### src/rtl/lcd_clock_display_ctrl.sv
// rtl/lcd_clock_display_ctrl.sv - HD44780 4-bit init and HH:MM:SS frame sequencer
// Every step runs a cycle counter from 0; nibble slots are launched at counts 0 and T_NIB.
module lcd_clock_display_ctrl #(
   parameter int         T_PWRUP   = 750000,
   parameter int         T_INIT1   = 205000,
   parameter int         T_INIT2   = 5000,
   parameter int         T_CMD     = 2000,
   parameter int         T_CLR     = 82000,
   parameter int         T_E       = 12,
   parameter int         T_NIB     = 50,
   parameter logic [6:0] DDRAM_POS = 7'h00
) (
   input  logic        clk_i,
   input  logic        rst_i,
   input  logic [23:0] digits_i,
   input  logic        upd_i,
   output logic        ready_o,
   output logic        frame_done_o,
   output logic [3:0]  lcd_db_o,
   output logic        lcd_e_o,
   output logic        lcd_rs_o,
   output logic        lcd_rw_o
);
   localparam int T_BYTE = T_NIB + ((T_CLR > T_CMD) ? T_CLR : T_CMD);
   localparam int T_M1   = (T_PWRUP > T_INIT1) ? T_PWRUP : T_INIT1;
   localparam int T_MAX  = (T_M1 > T_BYTE) ? T_M1 : T_BYTE;
   localparam int CW     = $clog2(T_MAX + 1);
   localparam logic [CW-1:0] C_ONE  = CW'(1);
   localparam logic [CW-1:0] C_E    = CW'(T_E);
   localparam logic [CW-1:0] C_NIB  = CW'(T_NIB);
   localparam logic [CW-1:0] C_NIB1 = CW'(T_NIB + 1);
   localparam logic [CW-1:0] C_NIBE = CW'(T_NIB + T_E);

   typedef enum logic [3:0] {
      S_PWRUP, S_INIT_A, S_INIT_B, S_INIT_C, S_INIT_D, S_CFG, S_IDLE, S_ADDR, S_CHAR
   } state_t;

   state_t          state_q, state_d;
   logic [CW-1:0]   cnt_q, cnt_d;
   logic [2:0]      idx_q, idx_d;
   logic [23:0]     shadow_q, shadow_d;
   logic            pending_q, pending_d;
   logic [3:0]      db_q, db_d;
   logic            rs_q, rs_d, e_q, e_d, done_q, done_d;
   logic [3:0]      dig_w;
   logic [7:0]      code_w;
   logic [CW-1:0]   last_w;
   logic            is_slot_w, is_byte_w;

   // What the current step sends and how long it lasts.
   always_comb begin
      case (idx_q)
         3'd0:    dig_w = shadow_q[23:20];
         3'd1:    dig_w = shadow_q[19:16];
         3'd3:    dig_w = shadow_q[15:12];
         3'd4:    dig_w = shadow_q[11:8];
         3'd6:    dig_w = shadow_q[7:4];
         3'd7:    dig_w = shadow_q[3:0];
         default: dig_w = 4'h0;
      endcase
      code_w    = 8'h00;
      is_slot_w = 1'b1;
      is_byte_w = 1'b0;
      last_w    = CW'(T_NIB + T_CMD - 1);
      case (state_q)
         S_PWRUP: begin
            is_slot_w = 1'b0;
            last_w    = CW'(T_PWRUP - 1);
         end
         S_INIT_A: begin
            code_w = 8'h30;
            last_w = CW'(T_INIT1 - 1);
         end
         S_INIT_B: begin
            code_w = 8'h30;
            last_w = CW'(T_INIT2 - 1);
         end
         S_INIT_C: begin
            code_w = 8'h30;
            last_w = CW'(T_CMD - 1);
         end
         S_INIT_D: begin
            code_w = 8'h20;
            last_w = CW'(T_CMD - 1);
         end
         S_CFG: begin
            is_byte_w = 1'b1;
            case (idx_q[1:0])
               2'd0:    code_w = 8'h28;
               2'd1:    code_w = 8'h06;
               2'd2:    code_w = 8'h0C;
               default: code_w = 8'h01;
            endcase
            if (idx_q[1:0] == 2'd3) last_w = CW'(T_NIB + T_CLR - 1);
         end
         S_ADDR: begin
            is_byte_w = 1'b1;
            code_w    = {1'b1, DDRAM_POS};
         end
         S_CHAR: begin
            is_byte_w = 1'b1;
            code_w    = (idx_q == 3'd2 || idx_q == 3'd5) ? 8'h3A : {4'h3, dig_w};
         end
         default: is_slot_w = 1'b0;
      endcase
   end

   always_comb begin
      state_d   = state_q;
      cnt_d     = cnt_q;
      idx_d     = idx_q;
      shadow_d  = shadow_q;
      pending_d = pending_q;
      db_d      = db_q;
      rs_d      = rs_q;
      done_d    = 1'b0;
      e_d       = 1'b0;
      if (is_slot_w) begin
         e_d = (cnt_q >= C_ONE && cnt_q <= C_E) ||
               (is_byte_w && cnt_q >= C_NIB1 && cnt_q <= C_NIBE);
         if (cnt_q == '0) begin
            db_d = code_w[7:4];
            rs_d = (state_q == S_CHAR);
         end else if (is_byte_w && cnt_q == C_NIB) begin
            db_d = code_w[3:0];
         end
      end
      if (upd_i && state_q != S_IDLE) pending_d = 1'b1;
      if (state_q == S_IDLE) begin
         if (upd_i) begin
            state_d  = S_ADDR;
            shadow_d = digits_i;
            cnt_d    = '0;
         end
      end else if (cnt_q == last_w) begin
         cnt_d = '0;
         case (state_q)
            S_PWRUP:  state_d = S_INIT_A;
            S_INIT_A: state_d = S_INIT_B;
            S_INIT_B: state_d = S_INIT_C;
            S_INIT_C: state_d = S_INIT_D;
            S_INIT_D: begin
               state_d = S_CFG;
               idx_d   = 3'd0;
            end
            S_CFG: begin
               idx_d = (idx_q[1:0] == 2'd3) ? 3'd0 : idx_q + 3'd1;
               if (idx_q[1:0] == 2'd3) state_d = S_IDLE;
            end
            S_ADDR: begin
               state_d = S_CHAR;
               idx_d   = 3'd0;
            end
            S_CHAR: begin
               idx_d = idx_q + 3'd1;
               if (idx_q == 3'd7) begin
                  done_d = 1'b1;
                  // A request arriving on the final cycle still chains the next frame.
                  if (pending_q || upd_i) begin
                     state_d   = S_ADDR;
                     shadow_d  = digits_i;
                     pending_d = 1'b0;
                  end else begin
                     state_d = S_IDLE;
                  end
               end
            end
            default: state_d = S_IDLE;
         endcase
      end else begin
         cnt_d = cnt_q + C_ONE;
      end
   end

   always_ff @(posedge clk_i) begin
      if (rst_i) begin
         state_q   <= S_PWRUP;
         cnt_q     <= '0;
         idx_q     <= 3'd0;
         shadow_q  <= 24'h0;
         pending_q <= 1'b0;
         db_q      <= 4'h0;
         rs_q      <= 1'b0;
         e_q       <= 1'b0;
         done_q    <= 1'b0;
      end else begin
         state_q   <= state_d;
         cnt_q     <= cnt_d;
         idx_q     <= idx_d;
         shadow_q  <= shadow_d;
         pending_q <= pending_d;
         db_q      <= db_d;
         rs_q      <= rs_d;
         e_q       <= e_d;
         done_q    <= done_d;
      end
   end

   assign ready_o      = (state_q == S_IDLE);
   assign frame_done_o = done_q;
   assign lcd_db_o     = db_q;
   assign lcd_e_o      = e_q;
   assign lcd_rs_o     = rs_q;
   assign lcd_rw_o     = 1'b0;

endmodule

### config.mk
export PLATFORM = ihp-sg13g2
export DESIGN_NAME = lcd_clock_display_ctrl
export DESIGN_NICKNAME = d
export VERILOG_FILES = /design/src/rtl/lcd_clock_display_ctrl.sv
export SDC_FILE = /design/constraint.sdc
export NUM_CORES = 1
export LEC_CHECK = 0
export BUFFER_PORTS_ARGS = -buffer_cell sg13g2_buf_2
export CELL_PAD_IN_SITES_DETAIL_PLACEMENT = 0
export CELL_PAD_IN_SITES_GLOBAL_PLACEMENT = 1
export CORE_ASPECT_RATIO = 0.6
export CORE_MARGIN = 24
export CORE_UTILIZATION = 45
export CTS_CLUSTER_SIZE = 8
export DETAILED_ROUTE_END_ITERATION = 12
export PLACE_DENSITY_LB_ADDON = 0.25
export RECOVER_POWER = 25
export SLEW_MARGIN = 20
export SYNTH_ARGS = -nofsm -noshare
export SYNTH_HDL_FRONTEND = slang
export SYNTH_SLANG_ARGS = --single-unit
export TNS_END_PERCENT = 100
### constraint.sdc
create_clock -name clk_i -period 2.3 [get_ports clk_i]
set_clock_uncertainty 0.2 [all_clocks]
set_input_delay 0.115 -clock clk_i [delete_from_list [all_inputs] [get_ports clk_i]]
set_output_delay 0.115 -clock clk_i [all_outputs]
set_load 0.02 [all_outputs]
-- Word-level counts from Yosys, hierarchy flattened
Cells that the tools add are included.
- bits in registers: 59
- latch bits: 0
- bits in writable memories: 0
- bits in read-only memories: 0
- bits of input ports: 27
- logic and storage cells: 108
- memories: 0
- add/sub/neg operators: 2
- multipliers: 0
- div/mod/pow operators: 0
- magnitude comparators: 4
- equality and inequality tests: 24
- shifts and indexed selects: 0
- muxes and demuxes: 35
- bitwise gates (word level): 4
- reduce and logical (&&, ||, !) cells: 30
- operators with widths (operator ; count):
    $mux W24 ; 6
    $pmux W20 S5 ; 1
    $mux W20 ; 3
    $pmux W8 S5 ; 1
    $mux W4 ; 8
    $pmux W4 S8 ; 1
    $pmux W4 S6 ; 1
    $add A20 B1 Y20 const B ; 1
    $eq A20 B20 Y1 ; 1
    $eq A20 B6 Y1 const B ; 1
    $ge A20 B1 Y1 const B ; 1
    $ge A20 B6 Y1 const B ; 1
    $le A20 B4 Y1 const B ; 1
    $le A20 B6 Y1 const B ; 1
    $logic_not A20 Y1 ; 1
    $pmux W6 S3 ; 1
    $mux W17 ; 1
    $eq A4 B3 Y1 const B ; 4
    $eq A3 B3 Y1 const B ; 4
    $mux W1 ; 10
    $reduce_bool A2 Y1 ; 5
    $pmux W3 S3 ; 1
    $eq A4 B2 Y1 const B ; 2
    $reduce_or A7 Y1 ; 1
    other kinds (26) ; 41

-- Longest topological paths before layout
Gate-level depths: netlist of the first run.
- depth after elaboration: 8
- gate-level depth with buffers: 12
- depth with buffers taken out: 7

-- Worst setup path after synthesis of the first run
OpenSTA, ideal clock, no wires.
- path type: register to register
- from: register state_q[0]
- to: register state_q[1]
- data arrival time: 1.401 ns
- setup slack: 0.560 ns
- stages on the path, launching flop included: 10
- buffers on the path: 2
- cell sequence: dfrbpq_1 buf_16 buf_8 nand2_1 o21ai_1 mux2_1 a221oi_1 and4_2 nand3_1 a221oi_1
- cells in the longest elaborated chain, start to end: 6
- RTL lines (what ; line ; source):
    start: declaration ; 38 ; state_t state_q, state_d;
    start signal: assignment ; 187 ; state_q <= state_d;
    $eq A4 B3 Y1 or $eq A4 B2 Y1 (tied branches) ; 65, 137 ;
    $reduce_or A2 Y1 (no source line) ; - ;
    $pmux W20 S5 ; 65 ; case (state_q)
    $eq A20 B20 Y1 ; 135 ; end else if (cnt_q == last_w) begin
    $reduce_bool A2 Y1 (no source line) ; - ;
    $reduce_and A4 Y1 (no source line) ; - ;
Parallel ways exist; a longest one is shown, timed or not. The select of a mux whose other input is x is not followed.
A chain may end at the register's enable or synchronous reset.

-- Worst setup path after layout of the first run
- from: register state_q[1]
- to: register state_q[2]
The elaborated chain is that of the path after synthesis.

==> results of run 1 <==
==> layer usage <==
metal / wire length, um / part of all wire [%]
Metal5: 123 / 0.57
Metal4: 613 / 2.8
Metal3: 11000 / 51
Metal2: 9870 / 46
==> metrics by stage <==
stage	power [mW]	worst slack, ns	instance area, sq um	util [%]
after CTS	3.01	0.0813	10600	55.7
after global routing	3.08	0.0213	10700	55.8
after detailed placement	1.52	0.154	9440	49.4
after floorplan	1.47	0.560	9220	-
final	3.00	0.136	10700	55.8
after global placement	1.52	0.194	9440	49.4
==> power groups by stage <==
stage / clock, mW / combinational, mW / sequential [mW]
floorplan: 0 / 0.0661 / 1.41
global placement: 0 / 0.105 / 1.41
detailed placement: 0 / 0.107 / 1.41
CTS: 1.48 / 0.135 / 1.40
global route: 1.53 / 0.154 / 1.40
finish: 1.46 / 0.139 / 1.40
==> registers in the layout, summed over array words and instances (netlist names) <==
name,flops
cnt_q,20
frame_done_o,1
idx_q,3
lcd_db_o,4
lcd_e_o,1
lcd_rs_o,1
pending_q,1
shadow_q,24
state_q,4
==> layout make-up <==
class	instances	area [sq um]	area share [%]
clock buffer	17	749	7.03
clock inverter	5	27.2	0.255
inverter	24	134	1.26
multi-input combinational	485	4900	46.0
sequential	59	2890	27.1
tie	60	435	4.08
timing repair buffer	164	1530	14.3
==> how the worst max path moves through the flow <==
stage	startpoint	end	slack (ns)
floorplan	state_q[0]	state_q[1]	0.56
global placement	state_q[0]	shadow_q[7]	0.19
detailed placement	state_q[1]	state_q[2]	0.15
CTS	state_q[3]	ready_o	0.08
global route	state_q[1]	cnt_q[12]	0.02
finish	state_q[1]	state_q[2]	0.14
==> worst max-delay path, cell delays in order, from the launching register on <==
cell	delay (ns)
dfrbpq_1	0.24
buf_2	0.15
nor2b_2	0.12
o21ai_1	0.12
nand3_1	0.19
a221oi_1	0.30
and4_2	0.29
nand3_1	0.22
a221oi_1	0.21
==> cell usage in the layout (no fill, tap or decap), types with 3 or more instances in the layout <==
master         synthesis  routed
a21o_1                 7       7
nor2_1                38      38
nand2_1               57      57
and3_1                20      20
dlygate4sd3_1          0      26
nand2b_1               5       5
nand3b_1               4       4
a221oi_1               9       9
and4_1                 8       8
buf_1                 49      99
buf_2                 14      35
nor4_1                10      11
o21ai_1               65      65
inv_1                 23      27
or2_1                  5       5
nor3_1                28      28
buf_4                  3       3
nand3_1               51      51
nor2_2                 4       4
nor2b_1               13      13
dfrbpq_1              59      59
a21oi_1               28      28
xnor2_1               11      11
tiehi                  1      59
nand4_1               58      58
buf_16                 3      16
a22oi_1               14      14
mux2_1                 7       7
or4_1                 26      26
and2_1                 6       6
==> timing repair <==
item                                   in CTS  in global routing
hold buffers                               26                  0
setup endpoints to repair                   0                 29
endpoints found under the hold margin      28                  0
gates resized for setup                     0                  4
setup buffers                               0                  6
==> cell families (layout without fill, tap and decap cells) <==
logic type	after synthesis	in the layout	synth area share, %
other cells	2	60	0.165
flops	59	59	32.8
buf+inv	101	210	11.2
xor+xnor	13	13	2.14
mux	7	7	1.44
compound gates	123	123	13.8
simple gates	342	342	38.4
==> qor.yml, run 1 <==
netlist_instances: 647
synth_warnings: 1
critPathLaunchType: "flip-flop"
path_clk_slew_ns: 0.03
dp_hpwl_mm: 16.7
synth.area.top_cells: "dfrbpq_1, nand4_1, o21ai_1, nand3_1, nand2_1"
max_cap_viol_count: 0
ant_nets: 0
end_kind: "flip-flop"
yosys.area.top_type: "dfrbpq_1"
min-delay-start: "pending_q"
cp_max_fo: 7
die_height_um: 156
cts-htree-levels: 4
initial_utilization_pct: 46.1
tns_ns: 0
drv_fanout: 1
first_pass_iters: 4
via_per_inst: 6.41
wl_mm: 21.6
fill_cells: 1116
grt_overflow: 0
gr-usage-metal2_pct: 18.2
avgSynthCellArea_sq_um: 13.6
fin_hold_ws_ns: 0.127
rsz0062_at_grt: "false"
drive_gt1_share_pct: 8.60
swShare_pct: 16.7
cts_buffer_depth: 2
use_metal4_pct: 0.0876
fin_crit_ns: 2.16
internal_power_mw: 2.50
grt.total_usage_pct: 8.32
grt_max_degree: 17
worst-slew-pin-transition_ns: 0.382
busiest_layer: "Metal2"
ys_types: 40
grt_pass1_vias: 5359
power_switching_uw: 501
maxSlewViolCount: 0
grt_pass1_wl_mm: 34.3
syn2layout_area_growth_pct: 21.2
finalHoldViolations: 0
rows: 28
seq_area_frac_synth_pct: 32.8
violations: "fanout limit"
synth_common_cells: "o21ai_1, dfrbpq_1, nand4_1"
ys_ff_latch: 59
r2r-start: "state_q[1]"
holdPathEnd: "pending_q"
ff2ff_setup_slack_ns: 0.14
critPathKind: "flip-flop to flip-flop"
reg2reg_depth: 8
synth_area_sq_um: 8800
placed_cells: 760
die_w_um: 229
setup_viol: 0
grt_use_metal3_pct: 15.2
clk-insertion-delay-late_ns: 0.30
port_buffers: 34
taps: 0
run_status: "finished, violations left"
n_antenna_cell: 0
finalCritPeriodShare_pct: 94.1
worstReg2RegEnd: "state_q[2]"
core_area_sq_um: 19100
synth_most_common_cell: "o21ai_1"
first_iter_violations: 371
synth_ff_type: "dfrbpq_1"
cts_tree: "built"
drt-wirelength-per-cell_um: 26.6
combinationalPowerShare_pct: 4.6
timing.fmax_ghz: 0.462
clkSinkCount: 59
p_per_area_nw_per_um2: 281
nNetsFinal: 838
max-slew-margin-rel_pct: 84.8
vdd_drop_max_mv: 6.83
synthDominantCellAreaShare_pct: 32.8
power.leakage_nw: 578
vias: 5220
cts-buffers-inserted: 17
drc: 0
cts_root_buf: "buf_8"
hold_path_class: "flip-flop to flip-flop"
hold_depth: 2
crit_arrival_ns: 2.12
antenna_found_initial: 0
layout.cells.non_filler: 814
place.gp.congestion: 0.469
ios: 36
die_area_sq_um: 35700
clock_power_share_pct: 48.7
pwr-share-seq_pct: 46.6
cp_data_required_time_ns: 2.25
No activity file was read; power rests on OpenSTA's default activity.
==> inputs of run 2 (changes only) <==
Settings changed: CORE_ASPECT_RATIO 0.6 to 1.1, PLACE_DENSITY set to 0.79, PLACE_DENSITY_LB_ADDON 0.25 to not set.
==> qor.yml, run 2 (same netlist as run 1, synthesis figures left out) <==
first_pass_iters: 8  # +4
via_per_inst: 6.51  # +1.6%
p_per_area_nw_per_um2: 282  # +0.22%
power.leakage_nw: 584  # +1.1%
maxSlewViolCount: 0  # unchanged
hold_path_class: "flip-flop to flip-flop"
cts_root_buf: "buf_8"
violations: "fanout limit"
port_buffers: 34  # unchanged
path_buf_inv: 3  # +2
drive_gt1_share_pct: 7.91  # -0.69 points
core_area_sq_um: 19100  # about the same
n_antenna_cell: 0  # unchanged
grt_pass1_vias: 5162  # -3.7%
wl_mm: 20.3  # -6.2%
swShare_pct: 16.4  # -0.25 points
cts-buffers-inserted: 17  # unchanged
largest_reg_flops: 24  # unchanged
final_cell_mix: "buf_1, o21ai_1, dfrbpq_1, tiehi, nand4_1"
grt_max_degree: 17  # unchanged
wl_metal2_mm: 10.8  # +9.5%
max_stage_delay_ns: 0.25  # -0.05 ns
setup_viol: 0  # unchanged
die_height_um: 195  # +25%
reg_top3: "shadow_q: 24 flops, cnt_q: 20 flops"
cp_slowest_cell: "dfrbpq_1"
top_register: "shadow_q"
fin_crit_ns: 2.15  # -0.0149 ns
max_cap_viol_count: 0  # unchanged
layout_commonest_cell: "buf_1"
min-delay-start: "lcd_db_o[2]"
finalHoldViolations: 0  # unchanged
cts-htree-levels: 4  # unchanged
combinationalPowerShare_pct: 4.5  # about the same
power_switching_uw: 491  # -1.8%
post-route-util_pct: 55.5  # -0.32 points
critPathLaunchType: "flip-flop"
drc: 0  # unchanged
cts_buffer_depth: 2  # unchanged
rows: 38  # +36%
cts_tree: "built"
cp_max_fo: 8  # +1
drv_fanout: 1  # unchanged
end_kind: "flip-flop"
clkSinkCount: 59  # unchanged
grt.total_usage_pct: 7.77  # -0.54 points
top_layer: "Metal5"
vias: 5269  # +0.94%
timing.fmax_ghz: 0.465  # +0.69%
drt-wirelength-per-cell_um: 25.1  # -5.7%
ant_nets: 0  # unchanged
crit_arrival_ns: 2.11  # about the same
die_w_um: 181  # -21%
worst-slew-pin-transition_ns: 0.342  # -0.0402 ns
path_cells: "buf_1 -> or2_2 -> a21oi_1 -> or2_1 -> o21ai_1 -> nand3_1 -> buf_1 -> buf_1 -> or4_1 -> nand4_1"
cp_data_required_time_ns: 2.27  # +0.02 ns
path_delay_family: "simple AND/OR/NAND/NOR gates"
crit_start: "state_q[0]"
finalCritPeriodShare_pct: 93.4  # -0.65 points
metal3_wirelength_mm: 8.29  # -25%
grt_overflow: 0  # unchanged
vdd_drop_max_mv: 6.75  # -1.2%
initial_utilization_pct: 46.1  # about the same
dp_hpwl_mm: 15.7  # -5.9%
run_status: "finished, violations left"
critPathKind: "flip-flop to flip-flop"
layout.cells.non_filler: 809  # -0.61%
path_clk_slew_ns: 0.03  # about the same
pwr-share-seq_pct: 46.8  # +0.2 points
syn2layout_area_growth_pct: 20.5
tns_ns: 0  # unchanged
dr_wl_metal4_mm: 1.19  # +94%
nNetsFinal: 833  # -0.60%
grt_pass1_wl_mm: 32.7  # -4.6%
clock_power_share_pct: 48.7  # about the same
taps: 0  # unchanged
placed_cells: 759  # -0.13%
antenna_found_initial: 0  # unchanged
cp_common_cell: "buf_1"
die_area_sq_um: 35300  # -1.2%
max-slew-margin-rel_pct: 86.4  # +1.6 points
clk-insertion-delay-late_ns: 0.30  # about the same
first_iter_violations: 379  # +2.2%
place.gp.congestion: 0.508  # +8.2%
internal_power_mw: 2.50  # about the same
r2r-start: "state_q[0]"
ios: 36  # unchanged
## run 2: routing by layer
metal	up-vias	track usage, %
Metal1	2668	-
Metal2	2410	20.3
Metal3	185	11.3
Metal4	6	0.562
Metal5	-	0
## run 2: power by group through the flow
stage | Clock (mW) | Sequential (mW) | Combinational, mW
6_report | 1.45 | 1.40 | 0.135
5_1_grt | 1.52 | 1.40 | 0.149
4_1_cts | 1.48 | 1.40 | 0.132
3_5_place_dp | 0 | 1.41 | 0.105
3_3_place_gp | 0 | 1.41 | 0.102
2_1_floorplan | 0 | 1.41 | 0.0661
## run 2: final cells by class
class / instances / area [sq um]
fillers: 1114 / 8500
multi-input cells: 485 / 4910
flip-flops and latches: 59 / 2890
repair buffers: 159 / 1460
clock buffers: 17 / 749
tie cells: 60 / 435
inverters: 24 / 132
clock inverters: 5 / 27.2
## run 2: path summary, 6_finish.rpt
check	slack [ns]	end	depth (start not counted)
max reg2reg	0.15	shadow_q[20]	10
min reg2reg	0.1	lcd_db_o[2]	2
max	0.15	shadow_q[20]	10
min	0.1	lcd_db_o[2]	2
## run 2: worst min-delay path: stages, from the launching register on
cell and delay, ns:
dfrbpq_1 0.17, nand3_1 0.04, a21oi_1 0.05
## run 2: stage by stage
stage	area, sq um	power (mW)	hold slack, ns	setup slack (ns)
3_5_place_dp	9400	1.52	0.0714	0.224
2_1_floorplan	9220	1.47	0.0761	0.560
4_1_cts	10600	3.01	0.105	0.181
5_1_grt	10600	3.07	0.124	-0.00813
3_3_place_gp	9400	1.51	0.0668	0.267
6_report	10600	2.99	0.0973	0.151
## run 2: timing repair
item                                   CTS  global route
setup buffers                            0             2
hold buffers                            26             0
gates resized for setup                  0             1
endpoints found under the hold margin   29             0
setup endpoints to repair                0            14
==> inputs of run 3 (changes only) <==
Settings changed: CORE_MARGIN 24 to 22.
==> qor.yml, run 3 (same netlist as run 1, synthesis figures left out) <==
ant_nets: 0  # unchanged
violations: "fanout limit"
end_kind: "flip-flop"
crit_arrival_ns: 2.10  # about the same
rsz0062_at_grt: "false"
reg2reg_depth: 8  # -2
maxSlewViolCount: 0  # unchanged
wl_mm: 20.0  # -1.4%
cts-htree-levels: 4  # unchanged
port_buffers: 34  # unchanged
top_register: "shadow_q"
core_area_sq_um: 19100  # unchanged
clkSinkCount: 59  # unchanged
fin_total_pwr_mw: 2.98  # -0.32%
cp_max_fo: 8  # unchanged
timing.fmax_ghz: 0.464  # -0.36%
tns_ns: 0  # unchanged
worst-slew-pin-transition_ns: 0.335  # -0.00717 ns
dp_hpwl_mm: 15.5  # -1.4%
fin_crit_ns: 2.16  # +0.00780 ns
first_pass_iters: 5  # -3
initial_utilization_pct: 46.1  # unchanged
n_antenna_cell: 0  # unchanged
cts_tree: "built"
reg_top3: "shadow_q: 24 flops, cnt_q: 20 flops"
place.gp.congestion: 0.514  # +1.3%
cp-endpoint: "state_q[1]"
fin_hold_ws_ns: 0.103  # +0.00574 ns
post-route-util_pct: 55.3  # -0.22 points
grt_pass1_wl_mm: 32.2  # -1.3%
r2r-start: "state_q[1]"
nNetsFinal: 828  # -0.60%
placed_cells: 755  # -0.53%
layout.cells.non_filler: 804  # -0.62%
power.leakage_nw: 582  # -0.39%
grt_max_degree: 17  # unchanged
cts_buffer_depth: 2  # unchanged
rows: 38  # unchanged
max_cap_viol_count: 0  # unchanged
largest_reg_flops: 24  # unchanged
layout_commonest_cell: "buf_1"
ios: 36  # unchanged
ff2ff_setup_slack_ns: 0.14  # about the same
hold_path_class: "flip-flop to flip-flop"
drc: 0  # unchanged
syn2layout_area_growth_pct: 20.0
max-slew-margin-rel_pct: 86.7  # +0.29 points
setup_viol: 0  # unchanged
drt-wirelength-per-cell_um: 24.9  # -0.83%
final_cell_mix: "buf_1, o21ai_1, dfrbpq_1, tiehi, nand4_1"
grt_overflow: 0  # unchanged
critPathKind: "flip-flop to flip-flop"
run_status: "finished, violations left"
grt_pass1_vias: 5082  # -1.5%
finalCritPeriodShare_pct: 93.8  # +0.34 points
via_per_inst: 6.56  # +0.70%
taps: 0  # unchanged
finalHoldViolations: 0  # unchanged
drive_gt1_share_pct: 8.08  # +0.17 points
first_iter_violations: 333  # -12%
clk-insertion-delay-late_ns: 0.29  # about the same
crit_start: "state_q[1]"
worstReg2RegEnd: "state_q[1]"
vias: 5273  # +0.076%
path_clk_slew_ns: 0.03  # about the same
hold_depth: 2  # unchanged
vdd_drop_max_mv: 9.59  # +42%
cts-buffers-inserted: 17  # unchanged
cp_data_required_time_ns: 2.24  # -0.03 ns
p_per_area_nw_per_um2: 282  # about the same
antenna_found_initial: 0  # unchanged
cts_root_buf: "buf_8"
critPathLaunchType: "flip-flop"
grt.total_usage_pct: 8.14  # +0.37 points
die_area_sq_um: 33800  # -4.2%
drv_fanout: 1  # unchanged
die_height_um: 191  # -2.1%
die_w_um: 177  # -2.2%
==> run 3: cell types whose count changed in the layout (fill, tap and decap cells not counted), sizes merged <==
cell / before / now
buf: 150 / 145
==> run 3: cell type report <==
cell class	instances	area (sq um)
clock buffer	17	749
tie	60	435
sequential	59	2890
clock inverter	5	27.2
fill	1120	8540
inverter	24	134
timing repair buffer	154	1420
multi-input combinational	485	4910
==> run 3: per-stage QoR <==
step,area (sq um),worst slack [ns]
floorplan,9220,0.560
finish,10600,0.143
detailed placement,9360,0.161
global route,10600,0.0157
CTS,10600,0.0827
global placement,9360,0.224
==> run 3: layer usage <==
metal	share of wire (%)	GRT usage (%)	vias to the layer above	wire [um]
Metal4	6.0	0	2	1200
Metal2	53	21.9	2405	10500
Metal5	0.0050	0	-	1
Metal3	41	11.8	216	8250
Metal1	-	-	2650	-
==> run 3: power by group <==
| group | switching (mW) | internal, mW |
|---|---|---|
| Clock | 0.400 | 1.04 |
| Sequential | 0.00396 | 1.39 |
| Combinational | 0.0777 | 0.0574 |
==> run 3: what timing repair did <==
| action | 4_1_cts | 5_1_grt |
|---|---|---|
| endpoints found under the hold margin | 28 | 0 |
| hold buffers | 26 | 0 |
| setup endpoints to repair | 0 | 3 |
| resized for setup | 0 | 1 |
| setup buffers | 0 | 1 |
==> run 3: worst min path at each step <==
stage / slack [ns] / endpoint / start
final: 0.10 / lcd_db_o[2] / lcd_db_o[2]
after global placement: 0.09 / cnt_q[0] / rst_i
after global routing: 0.12 / lcd_db_o[2] / lcd_db_o[2]
after floorplan: 0.08 / shadow_q[0] / digits_i[0]
after CTS: 0.11 / lcd_db_o[2] / lcd_db_o[2]
after detailed placement: 0.10 / lcd_db_o[2] / lcd_db_o[2]
==> run 3: worst max-delay path: stages, from the launching register on <==
cell and delay [ns]:
dfrbpq_1 0.25, nor2_1 0.29, a22oi_1 0.14, a21o_1 0.18, a221oi_1 0.18, buf_2 0.13
and4_2 0.21, nand3_1 0.22, a221oi_1 0.21
